`config.mk`:
```
export PLATFORM = asap7
export DESIGN_NAME = id_ex_ctrl_stage
export DESIGN_NICKNAME = d
export VERILOG_FILES = /design/src/rtl/pipe_ctrl_pkg.sv /design/src/rtl/load_use_detect.sv /design/src/rtl/id_ex_ctrl_stage.sv
export SDC_FILE = /design/constraint.sdc
export NUM_CORES = 1
export LEC_CHECK = 0
export BUFFER_PORTS_ARGS = -buffer_cell BUFx3_ASAP7_75t_R
export CORE_ASPECT_RATIO = 1.25
export CORE_MARGIN = 1.2
export CORE_UTILIZATION = 46
export CORNER = TC
export CTS_CLUSTER_SIZE = 14
export DETAILED_ROUTE_END_ITERATION = 6
export GPL_ROUTABILITY_DRIVEN = 0
export PLACE_DENSITY = 0.77
export SYNTH_ARGS = -nofsm -noshare
export SYNTH_HDL_FRONTEND = slang
export SYNTH_SLANG_ARGS = --single-unit
```
`constraint.sdc`:
```
# times in ps, capacitances in fF
create_clock -name clk -period 345 [get_ports clk]
set_clock_uncertainty 15 [all_clocks]
set_input_delay 51.75 -clock clk [delete_from_list [all_inputs] [get_ports clk]]
set_output_delay 51.75 -clock clk [all_outputs]
set_load 2 [all_outputs]
```
`src/rtl/pipe_ctrl_pkg.sv`:
```
// Shared definitions for the ID/EX control stage: control bundle layout and EX FSM states.
package pipe_ctrl_pkg;

    localparam int unsigned CTRL_W = 8;

    // Bit positions of the fields inside the flat control bundle
    localparam int unsigned ALUOP_LSB    = 6;
    localparam int unsigned ALUSRC_BIT   = 5;
    localparam int unsigned BRANCH_BIT   = 4;
    localparam int unsigned MEMREAD_BIT  = 3;
    localparam int unsigned MEMWRITE_BIT = 2;
    localparam int unsigned REGWRITE_BIT = 1;
    localparam int unsigned MEMTOREG_BIT = 0;

    typedef struct packed {
        logic [1:0] aluOp;
        logic       aluSrc;
        logic       branch;
        logic       memRead;
        logic       memWrite;
        logic       regWrite;
        logic       memToReg;
    } ctrl_t;

    typedef enum logic [0:0] {
        IDLE  = 1'b0,
        STALL = 1'b1
    } ex_state_e;

endpackage

```
`src/rtl/load_use_detect.sv`:
```
// Combinational load-use comparator between the instruction in EX and the one in ID.
module load_use_detect
#(
    parameter int unsigned REG_AW = 5
) (
    input  logic              exValid,
    input  logic              exIsLoad,
    input  logic [REG_AW-1:0] exRd,
    input  logic              idValid,
    input  logic [REG_AW-1:0] idRs1,
    input  logic [REG_AW-1:0] idRs2,
    input  logic              idRs1Used,
    input  logic              idRs2Used,
    output logic              hazard_c
);

    logic rs1Match;
    logic rs2Match;
    logic exProducesReg;

    assign rs1Match = idRs1Used && (idRs1 == exRd);
    assign rs2Match = idRs2Used && (idRs2 == exRd);

    // x0 is hard-wired zero, so a load targeting it never has a consumer
    assign exProducesReg = exValid && exIsLoad && (exRd != '0);

    assign hazard_c = exProducesReg && idValid && (rs1Match || rs2Match);

endmodule

```
`src/rtl/id_ex_ctrl_stage.sv`:
```
// ID/EX control register with load-use stall/bubble insertion, flush handling
// and a saturating count of inserted bubbles.
module id_ex_ctrl_stage
    import pipe_ctrl_pkg::*;
#(
    parameter int unsigned CTRL_W   = pipe_ctrl_pkg::CTRL_W,
    parameter int unsigned REG_AW   = 5,
    parameter int unsigned LOAD_LAT = 1,
    parameter int unsigned CNT_W    = 16
) (
    input  logic              clk,
    input  logic              rst_n,
    input  logic [CTRL_W-1:0] i_ctrl,
    input  logic              i_valid,
    input  logic              i_is_load,
    input  logic [REG_AW-1:0] i_rs1,
    input  logic [REG_AW-1:0] i_rs2,
    input  logic              i_rs1_used,
    input  logic              i_rs2_used,
    input  logic [REG_AW-1:0] i_rd,
    input  logic              i_flush,
    output logic [CTRL_W-1:0] o_ctrl,
    output logic              o_valid,
    output logic [REG_AW-1:0] o_rd,
    output logic              o_stall,
    output logic [CNT_W-1:0]  o_bubble_cnt
);

    localparam int unsigned     LAT_W      = $clog2(LOAD_LAT) + 1;
    localparam logic [LAT_W-1:0] LAT_RELOAD = LAT_W'(LOAD_LAT - 1);
    localparam logic [CNT_W-1:0] CNT_MAX    = '1;

    ex_state_e         state;
    ex_state_e         stateNext;
    logic [LAT_W-1:0]  cnt;
    logic [LAT_W-1:0]  cntNext;
    logic [REG_AW-1:0] ldRd;
    logic [REG_AW-1:0] ldRdNext;
    logic              exIsLoad;

    logic [CTRL_W-1:0] exCtrlNext;
    logic              exValidNext;
    logic [REG_AW-1:0] exRdNext;
    logic              exIsLoadNext;
    logic              bubbleIns;
    logic              hazard;

    load_use_detect #(
        .REG_AW (REG_AW)
    ) u_detect (
        .exValid   (o_valid),
        .exIsLoad  (exIsLoad),
        .exRd      (o_rd),
        .idValid   (i_valid),
        .idRs1     (i_rs1),
        .idRs2     (i_rs2),
        .idRs1Used (i_rs1_used),
        .idRs2Used (i_rs2_used),
        .hazard_c  (hazard)
    );

    // Next-state, next-EX contents and stall decode
    always_comb begin
        stateNext    = state;
        cntNext      = cnt;
        ldRdNext     = ldRd;
        exCtrlNext   = '0;
        exValidNext  = 1'b0;
        exRdNext     = '0;
        exIsLoadNext = 1'b0;
        bubbleIns    = 1'b0;
        o_stall      = 1'b0;

        if (i_flush) begin
            stateNext = IDLE;
            cntNext   = '0;
            bubbleIns = 1'b1;
        end else begin
            case (state)
                IDLE: begin
                    if (hazard) begin
                        o_stall   = 1'b1;
                        bubbleIns = 1'b1;
                        if (LOAD_LAT > 1) begin
                            stateNext = STALL;
                            cntNext   = LAT_RELOAD;
                            ldRdNext  = o_rd;
                        end
                    end else if (i_valid) begin
                        exCtrlNext   = i_ctrl;
                        exValidNext  = 1'b1;
                        exRdNext     = i_rd;
                        exIsLoadNext = i_is_load;
                    end
                end
                STALL: begin
                    o_stall   = 1'b1;
                    bubbleIns = 1'b1;
                    if (cnt == LAT_W'(1)) begin
                        stateNext = IDLE;
                        cntNext   = '0;
                    end else begin
                        cntNext = cnt - LAT_W'(1);
                    end
                end
                default: begin
                    stateNext = IDLE;
                    cntNext   = '0;
                end
            endcase
        end
    end

    always_ff @(posedge clk or negedge rst_n) begin
        if (!rst_n) begin
            state        <= IDLE;
            cnt          <= '0;
            ldRd         <= '0;
            o_ctrl       <= '0;
            o_valid      <= 1'b0;
            o_rd         <= '0;
            exIsLoad     <= 1'b0;
            o_bubble_cnt <= '0;
        end else begin
            state    <= stateNext;
            cnt      <= cntNext;
            ldRd     <= ldRdNext;
            o_ctrl   <= exCtrlNext;
            o_valid  <= exValidNext;
            o_rd     <= exRdNext;
            exIsLoad <= exIsLoadNext;
            if (bubbleIns && (o_bubble_cnt != CNT_MAX)) begin
                o_bubble_cnt <= o_bubble_cnt + CNT_W'(1);
            end
        end
    end

`ifndef SYNTHESIS
    // A multi-cycle stall is only ever entered for a load with a real destination
    ast_stall_ld_rd : assert property (@(posedge clk) disable iff (!rst_n)
        (state == STALL) |-> (ldRd != '0));
`endif

endmodule

```
==> results of run 1 <==
-- where the power goes --
part | leakage, nW | internal [mW] | switching, mW
Combinational | 19.9 | 0.0859 | 0.0735
Clock | 0.725 | 0.0284 | 0.0370
Sequential | 5.62 | 0.129 | 0.0206
Total | 26.2 | 0.243 | 0.131
-- repair_timing --
action	in CTS	in global routing
setup endpoints to repair	3	13
hold endpoints to repair	47	0
setup buffers	4	3
pin swaps	5	5
hold buffers	15	0
resized for setup	0	2
gates cloned	0	1
-- final timing paths --
kind	from	cells past startpoint	slack, ps	endpoint
hold / removal	rst_n	2	4	o_bubble_cnt[7]$_DFFE_PN0P_
min in group clk	i_flush	3	10	state$_DFF_PN0_
setup reg to reg	o_rd[3]$_DFF_PN0_	7	3	o_bubble_cnt[5]$_DFFE_PN0P_
hold reg to reg	o_bubble_cnt[9]$_DFFE_PN0P_	1	50	o_bubble_cnt[9]$_DFFE_PN0P_
setup / recovery	o_rd[3]$_DFF_PN0_	6	-6	o_stall
max in group asynchronous	rst_n	2	276	o_bubble_cnt[15]$_DFFE_PN0P_
-- worst max-delay path, delay by kind of cell (launching register included) --
kind | cells | cell delay (ps)
AND/OR/NAND/NOR | 2 | 47
buffers and inverters | 1 | 19
flip-flops | 1 | 72
AO/OA/AOI/OAI | 2 | 55
XOR/XNOR | 1 | 40
-- state kept, by name, summed over array words and instances, names as in the netlist --
signal,cells
o_bubble_cnt,16
o_ctrl,8
o_rd,5
cnt,1
exIsLoad,1
o_valid,1
state,1
-- cell families (layout without fill, tap and decap cells) --
family	after synthesis	after routing	share of synthesized area, %
AND/OR/NAND/NOR	48	49	19.4
buffers and inverters	39	130	8.18
AO/OA/AOI/OAI	8	8	3.90
XOR/XNOR	23	23	16.0
flip-flops	33	33	52.3
other	1	33	0.183
-- cell type report --
class	count	area (sq um)	share of cell area [%]
clock buffer	7	0.612	1.75
tie	33	1.44	4.14
inverter	34	1.49	4.26
timing repair buffer	88	7.54	21.6
sequential	33	12.5	35.8
multi-input combinational	80	9.55	27.4
clock inverter	1	0.0729	0.209
tap	58	1.69	4.85
-- per-stage QoR --
stage,setup WS [ps],area (sq um),TNS (ps),instances
floorplan,-24.4,25.3,-207,184
global placement,3.28,32.3,0,303
detailed placement,0.971,32.3,0,303
CTS,-10.1,34.5,-14.9,330
global route,-21.3,34.9,-41.9,334
finish,-6.07,34.9,-6.07,334
-- routing by layer --
metal	part of all wire, %	global-route usage (%)	vias up	wire [microns]
M1	-	-	674	-
M2	36	13.0	937	165
M3	50	12.7	97	230
M4	9.3	2.67	33	43
M5	5.2	2.82	0	24
M6	0	0	0	0
M7	0	0	-	0
-- placed cells by master, fill, tap and decap left out, types with 2 or more instances in the layout --
cell,count
TIEHIx1,33
OA21x2,2
INVx1,34
NOR2x1,2
XNOR2x1,9
DFFASRHQNx1,33
OR3x1,7
OR5x1,4
NOR2x2,3
BUFx2,21
OR4x1,11
XNOR2x2,12
BUFx3,72
XOR2x2,2
AND3x1,3
AND2x2,15
==> results.toml, run 1 <==
[power_and_ir_drop]
ir_drop_v = 0.00223
p_per_area_nw_per_um2 = 10700
leakagePower_nw = 26.2
p_total_mw = 0.375

[timing]
min_period_ps = 351
worstMarginPinSlew_ps = 102
post-route-period-util_pct = 102
drv_slew = 0
finalSetupViolCount = 1
timing.fmax_mhz = 2850
finalWorstSetupSlack_ps = -6.07
fin_hold_ws_ps = 4.30
grt_setup_unrepaired = "yes"
relSlewSlack_pct = 68.1
hold_viol_final = 0

[final_layout]
area_growth_pct = 46.1
diodes = 0
nNetsFinal = 305
final_util_pct = 70.0
fillers = 267
drive_above_1_share_pct = 48.6

[clock_network]
cts-buffers-inserted = 5
cts_tree = "built"
clock_latency_ps = 51
clkSinkCount = 33
clock_path_buffers = 2
cts.clk_slew.worst_paths_ps = 31
htreeDepth = 2
clock-root-buffer = "BUFx2"

[outcome]
violations = "negative setup slack"
status = "finished with violations"

[synthesis]
ys.flop_type = "DFFASRHQNx1"
synthTopCellsByCount = "INVx1 (34), DFFASRHQNx1 (33), AND2x2 (15)"
synth_top_cell_by_area = "DFFASRHQNx1"
ys_seq_area_share_pct = 52.3
synth_area_per_cell_sq_um = 0.157
ys_ff_latch = 33
synth_warnings = 1
synth_area_sq_um = 23.9
async_flop_share_pct = 100
synthTopCellsByArea = "DFFASRHQNx1 (52%), XNOR2x2 (8.1%), XNOR2x1 (6.6%)"
yosys.area.top_type_share_pct = 52.3
synth_cell_types = 26
netlist_instances = 152
synth_most_common_cell = "INVx1"

[place]
dp_hpwl_microns = 349
portBuffers = 60

[setup_path]
slowest_delay_ps = 72
critPathKind = "reg -> out"
worst-path-max-fanout = 3
crit_required_ps = 278
cpMaxStageDelayCell = "DFFASRHQNx1"
critPathCaptureType = "output port"
startpoint_type = "flop"
crit_chain = "XNOR2x2, OR4x1, OA22x2, OA21x2, NOR2x1, BUFx3"
critPathArrivalTime_ps = 284

[grt]
grt_pass1_vias = 1672
grt_pass1_wl_microns = 751
grt_usage_pct = 6.35
grt-ovfl-total = 0
grt_max_degree = 34

[drt]
vias = 1741
post_drt_wl_per_cell_microns = 1.39
routed_wl_microns = 463
drc = 0
via_per_inst = 5.21
dr.pass1.iters = 2
ant_nets = 0
drtIter0Drc = 31

[die]
start_util_pct = 47.9
dieHeight_microns = 10.5
coreArea_sq_um = 49.9
fp.dieArea_sq_um = 92.5
num_io_pins = 61
rows = 29
die_w_microns = 8.85

[min_path]
hold_class = "in -> async"

[job]
maxCapViolCount = 0
No activity file was read; power rests on OpenSTA's default activity.
==> run 2: changes to the inputs <==
--- a/config.mk
+++ b/config.mk
@@ -7,4 +7,5 @@
 export LEC_CHECK = 0
 export BUFFER_PORTS_ARGS = -buffer_cell BUFx3_ASAP7_75t_R
+export CAP_MARGIN = 20
 export CORE_ASPECT_RATIO = 1.25
 export CORE_MARGIN = 1.2
==> constraint.sdc (replaced) <==
# times in ps, capacitances in fF
create_clock -name clk -period 345 [get_ports clk]
set_clock_uncertainty 15 [all_clocks]
set_input_delay 69 -clock clk [delete_from_list [all_inputs] [get_ports clk]]
set_output_delay 69 -clock clk [all_outputs]
set_load 2 [all_outputs]
==> results.toml, run 2 (same netlist as run 1, synthesis figures left out) <==
[outcome]
status = "finished with violations"
violations = "negative setup slack"

[grt]
grt_max_degree = 34
grt_usage_pct = 6.28
grt_pass1_wl_microns = 738
grt-ovfl-total = 0
grt_pass1_vias = 1663

[timing]
min_period_ps = 377
fin_hold_ws_ps = 3.08
grt_setup_unrepaired = "yes"
hold_viol_final = 0
finalWorstSetupSlack_ps = -31.7
drv_slew = 0
post-route-period-util_pct = 109
worstMarginPinSlew_ps = 104
relSlewSlack_pct = 67.6
finalSetupViolCount = 6
timing.fmax_mhz = 2650

[setup_path]
critPathCaptureType = "output port"
slowest_delay_ps = 76
critPathKind = "reg -> out"
startpoint_type = "flop"
critPathArrivalTime_ps = 293
cpMaxStageDelayCell = "DFFASRHQNx1"
worst-path-max-fanout = 4
crit_required_ps = 261
crit_chain = "XNOR2x2, OR4x1, OA22x2, OA21x2, NOR2x1, BUFx3"

[clock_network]
cts-buffers-inserted = 5
cts_tree = "built"
clock-root-buffer = "BUFx2"
clock_path_buffers = 2
clock_latency_ps = 52
clkSinkCount = 33
hold_buffers = 0
cts.clk_slew.worst_paths_ps = 33
htreeDepth = 2

[final_layout]
drive_above_1_share_pct = 45.0
nNetsFinal = 287
fillers = 285
regArea_sq_um = 12.5
final_area_sq_um = 33.7
diodes = 0
final_util_pct = 67.6
top_register = "o_bubble_cnt"
area_growth_pct = 41.1
layout_common_cells = "BUFx3 (69), INVx1 (34), DFFASRHQNx1 (33), TIEHIx1 (33), AND2x2 (15)"
multiInputGateArea_sq_um = 9.55
largest_register_ffs = 16
reg_top3 = "o_bubble_cnt (16), o_ctrl (8), o_rd (5)"
layout_commonest_cell = "BUFx3"
layoutNonFillerInstCount = 316

[power_and_ir_drop]
ir_drop_v = 0.00207
p_total_mw = 0.390
comb_power_share_pct = 41.0
p_per_area_nw_per_um2 = 11600
leakagePower_nw = 25.1
p_int_mw = 0.254
pwr-share-seq_pct = 38.3
swShare_pct = 34.7
clkPwrFrac_pct = 20.7
p_switching_mw = 0.135

[drt]
m3_length_microns = 219
drt-m2-wl_microns = 160
routed_wl_microns = 462
ant_nets = 0
vias = 1655
m4_wirelength_microns = 47
drtIter0Drc = 21
via_per_inst = 5.24
drc = 0
dr.pass1.iters = 3
post_drt_wl_per_cell_microns = 1.46

[die]
rows = 29
start_util_pct = 47.9
coreArea_sq_um = 49.9
num_io_pins = 61
dieHeight_microns = 10.5
fp.dieArea_sq_um = 92.5
die_w_microns = 8.85

[min_path]
hold_class = "in -> async"

[place]
placed_cell_area_sq_um = 32.4
dp.cells = 304
portBuffers = 60
dp_hpwl_microns = 353

[job]
maxCapViolCount = 0
==> run 2: changes by cell type in the layout (fill, tap and decap cells not counted) <==
cell,previous run,this run
BUFx2,21,5
BUFx3,72,69
INVx3,1,0
INVx4,0,1
BUFx10,0,2
BUFx8,1,0
==> run 2: final cells by class <==
cell class | instances | share of cell area, %
sequential | 33 | 37.1
multi-input combinational | 80 | 28.3
timing repair buffer | 70 | 18.3
tap | 58 | 5.02
inverter | 34 | 4.41
tie | 33 | 4.28
clock buffer | 7 | 2.29
clock inverter | 1 | 0.259
==> run 2: worst max-delay path: cells and delay by family (launching register included) <==
kind / cells / cell delay (ps)
xor+xnor: 1 / 41
flops: 1 / 76
simple gates: 2 / 49
buf+inv: 1 / 19
compound gates: 2 / 55
==> run 2: routing by layer <==
| metal | GRT usage (%) | share of wire, % |
|---|---|---|
| M7 | 0 | 0 |
| M3 | 12.1 | 47 |
| M2 | 12.2 | 35 |
| M5 | 3.78 | 7.4 |
| M6 | 0 | 0 |
| M4 | 2.89 | 10 |
==> run 2: power groups by stage <==
stage | registers (mW) | logic [mW] | clock network [mW]
floorplan | 0.153 | 0.0912 | 0
CTS | 0.149 | 0.160 | 0.0811
global placement | 0.151 | 0.158 | 0
detailed placement | 0.152 | 0.159 | 0
global route | 0.151 | 0.168 | 0.0847
finish | 0.149 | 0.160 | 0.0806
==> run 2: timing repair <==
action | in CTS | in global routing
setup buffers | 3 | 0
setup endpoints to repair | 5 | 14
resized for setup | 0 | 2
gates cloned | 0 | 1
pin swaps | 5 | 4
==> run 2: through the flow <==
step / TNS (ps) / worst slack (ps)
floorplan: -207 / -24.4
global placement: -23.2 / -10.1
detailed placement: -30.1 / -12.6
CTS: -54.5 / -33.2
global route: -127 / -42.9
finish: -57.5 / -31.7
==> run 2: path summary, 6_finish.rpt <==
kind                            cells past startpoint                           end              start  slack [ps]
worst min register to register                      1               state$_DFF_PN0_    cnt$_DFFE_PN0P_          48
min in group clk                                    2             o_rd[3]$_DFF_PN0_            i_rd[3]          13
worst min-delay path                                1   o_bubble_cnt[7]$_DFFE_PN0P_              rst_n           3
max in group asynchronous                           1   o_bubble_cnt[2]$_DFFE_PN0P_              rst_n         278
worst max-delay path                                6                       o_stall  o_rd[3]$_DFF_PN0_         -32
worst max register to register                      7  o_bubble_cnt[12]$_DFFE_PN0P_  o_rd[3]$_DFF_PN0_          -9
==> run 3: changes to the inputs <==
BUFFER_PORTS_ARGS = -buffer_cell BUFx2_ASAP7_75t_R   (was -buffer_cell BUFx3_ASAP7_75t_R)
CORE_UTILIZATION = 48   (was 46)
CTS_BUF_LIST = BUFx2_ASAP7_75t_R BUFx4_ASAP7_75t_R BUFx8_ASAP7_75t_R   (was not set)
==> results.toml, run 3 (same netlist as run 1, synthesis figures left out) <==
[setup_path]
critPathArrivalTime_ps = 295
startpoint_type = "flop"
setup.worst_path.end = "o_stall"
worst-path-max-fanout = 4
r2r-start = "o_rd[3]$_DFF_PN0_"
critPathKind = "reg -> out"
critPathCaptureType = "output port"
crit_required_ps = 261
r2r_cells = 7
r2r_slack_ps = -9
crit_start = "o_rd[3]$_DFF_PN0_"
r2r_end = "o_bubble_cnt[5]$_DFFE_PN0P_"

[timing]
min_period_ps = 379
hold_viol_final = 0
finalSetupViolCount = 4
finalWorstSetupSlack_ps = -33.8
grt_setup_unrepaired = "yes"
post-route-period-util_pct = 110
timing.fmax_mhz = 2640
worstMarginPinSlew_ps = 140
drv_slew = 0
relSlewSlack_pct = 56.2

[final_layout]
multiInputGateArea_sq_um = 9.55
drive_above_1_share_pct = 45.4
area_growth_pct = 36.5
fillers = 261
largest_register_ffs = 16
diodes = 0
reg_top3 = "o_bubble_cnt (16), o_ctrl (8), o_rd (5)"
final_area_sq_um = 32.6
nNetsFinal = 289
layout_commonest_cell = "BUFx2"
layout_common_cells = "BUFx2 (64), INVx1 (34), DFFASRHQNx1 (33), TIEHIx1 (33), AND2x2 (15)"
regArea_sq_um = 12.5
top_register = "o_bubble_cnt"

[power_and_ir_drop]
p_int_mw = 0.221
clkPwrFrac_pct = 16.3
pwr-share-seq_pct = 42.3
leakagePower_nw = 22.4
p_total_mw = 0.353
p_switching_mw = 0.132
ir_drop_v = 0.00203
p_per_area_nw_per_um2 = 10800
swShare_pct = 37.4
comb_power_share_pct = 41.4

[clock_network]
clock-root-buffer = "BUFx2"
htreeDepth = 2
clock_path_buffers = 2
cts_tree = "built"
clkSinkCount = 33
cts-buffers-inserted = 5
hold_buffers = 0
cts.clk_slew.worst_paths_ps = 34
clock_latency_ps = 53

[min_path]
hold_start = "i_ctrl[4]"
hold_class = "in -> reg"

[job]
maxCapViolCount = 0

[drt]
routed_wl_microns = 442
post_drt_wl_per_cell_microns = 1.40
dr.pass1.iters = 4
ant_nets = 0
via_per_inst = 5.32
drtIter0Drc = 28
drc = 0
vias = 1682

[grt]
use_m2_pct = 12.8
grt_pass1_vias = 1534
grt_usage_pct = 6.15
grt_pass1_wl_microns = 710
busiest_layer = "M2"
grt_max_degree = 34
grt.m3_usage_pct = 11.6
grt-ovfl-total = 0
grtUsagem4_pct = 3.17

[die]
die_w_microns = 8.71
num_io_pins = 61
start_util_pct = 50.5
fp.dieArea_sq_um = 89.6
coreArea_sq_um = 47.4
dieHeight_microns = 10.3
rows = 28

[place]
dp_hpwl_microns = 345
portBuffers = 60
placed_cell_area_sq_um = 31.6

[outcome]
violations = "negative setup slack"
status = "finished with violations"
## run 3: worst min path at each step
stage | cells after the start | slack, ps | to
after floorplan | 0 | 33 | cnt$_DFFE_PN0P_
after global placement | 1 | 51 | o_bubble_cnt[9]$_DFFE_PN0P_
after detailed placement | 1 | 51 | o_bubble_cnt[9]$_DFFE_PN0P_
after CTS | 2 | 13 | o_ctrl[4]$_DFF_PN0_
after global routing | 2 | 7 | o_ctrl[2]$_DFF_PN0_
final | 2 | 14 | o_ctrl[4]$_DFF_PN0_
## run 3: per-layer routing
metal	wire [microns]	up-vias
M3	207	139
M6	0	0
M4	58	30
M2	154	873
M5	21	0
M1	-	640
M7	0	-
## run 3: cell type report
type | instances | share of cell area [%]
clock inverter | 3 | 0.626
clock buffer | 5 | 1.12
tap | 56 | 5.00
multi-input combinational | 80 | 29.3
timing repair buffer | 72 | 16.7
inverter | 34 | 4.56
tie | 33 | 4.42
sequential | 33 | 38.3
## run 3: power by group through the flow
stage	clock network (mW)	registers (mW)	logic, mW
3_3_place_gp	0	0.152	0.145
3_5_place_dp	0	0.152	0.146
4_1_cts	0.0588	0.149	0.147
2_1_floorplan	0	0.153	0.0912
6_report	0.0575	0.149	0.146
5_1_grt	0.0626	0.151	0.154
## run 3: timing repair
action                                 in CTS  in global routing
cloned                                      0                  1
setup buffers                               2                  1
endpoints found under the hold margin       0                  0
pin swaps                                   8                  8
resized for setup                           1                  2
setup endpoints to repair                   5                 11
## run 3: worst max-delay path, stage by stage (launching register included)
cell         delay (ps)
DFFASRHQNx1          77
XNOR2x2              41
OR4x1                38
OA22x2               29
OA21x2               27
NOR2x1               10
BUFx3                19
## run 3: per-stage QoR
step                      TNS [ps]  setup WS (ps)  util, %  instances  hold WS [ps]
after global placement       -20.4          -9.35     66.8        304          51.1
final                        -48.1          -33.8     68.9        316          13.7
after floorplan               -207          -24.4        -        184          32.8
after global routing          -129          -45.6     68.9        316          7.47
after CTS                    -52.3          -37.4     68.4        314          12.5
after detailed placement     -38.6          -13.2     66.8        304          51.2
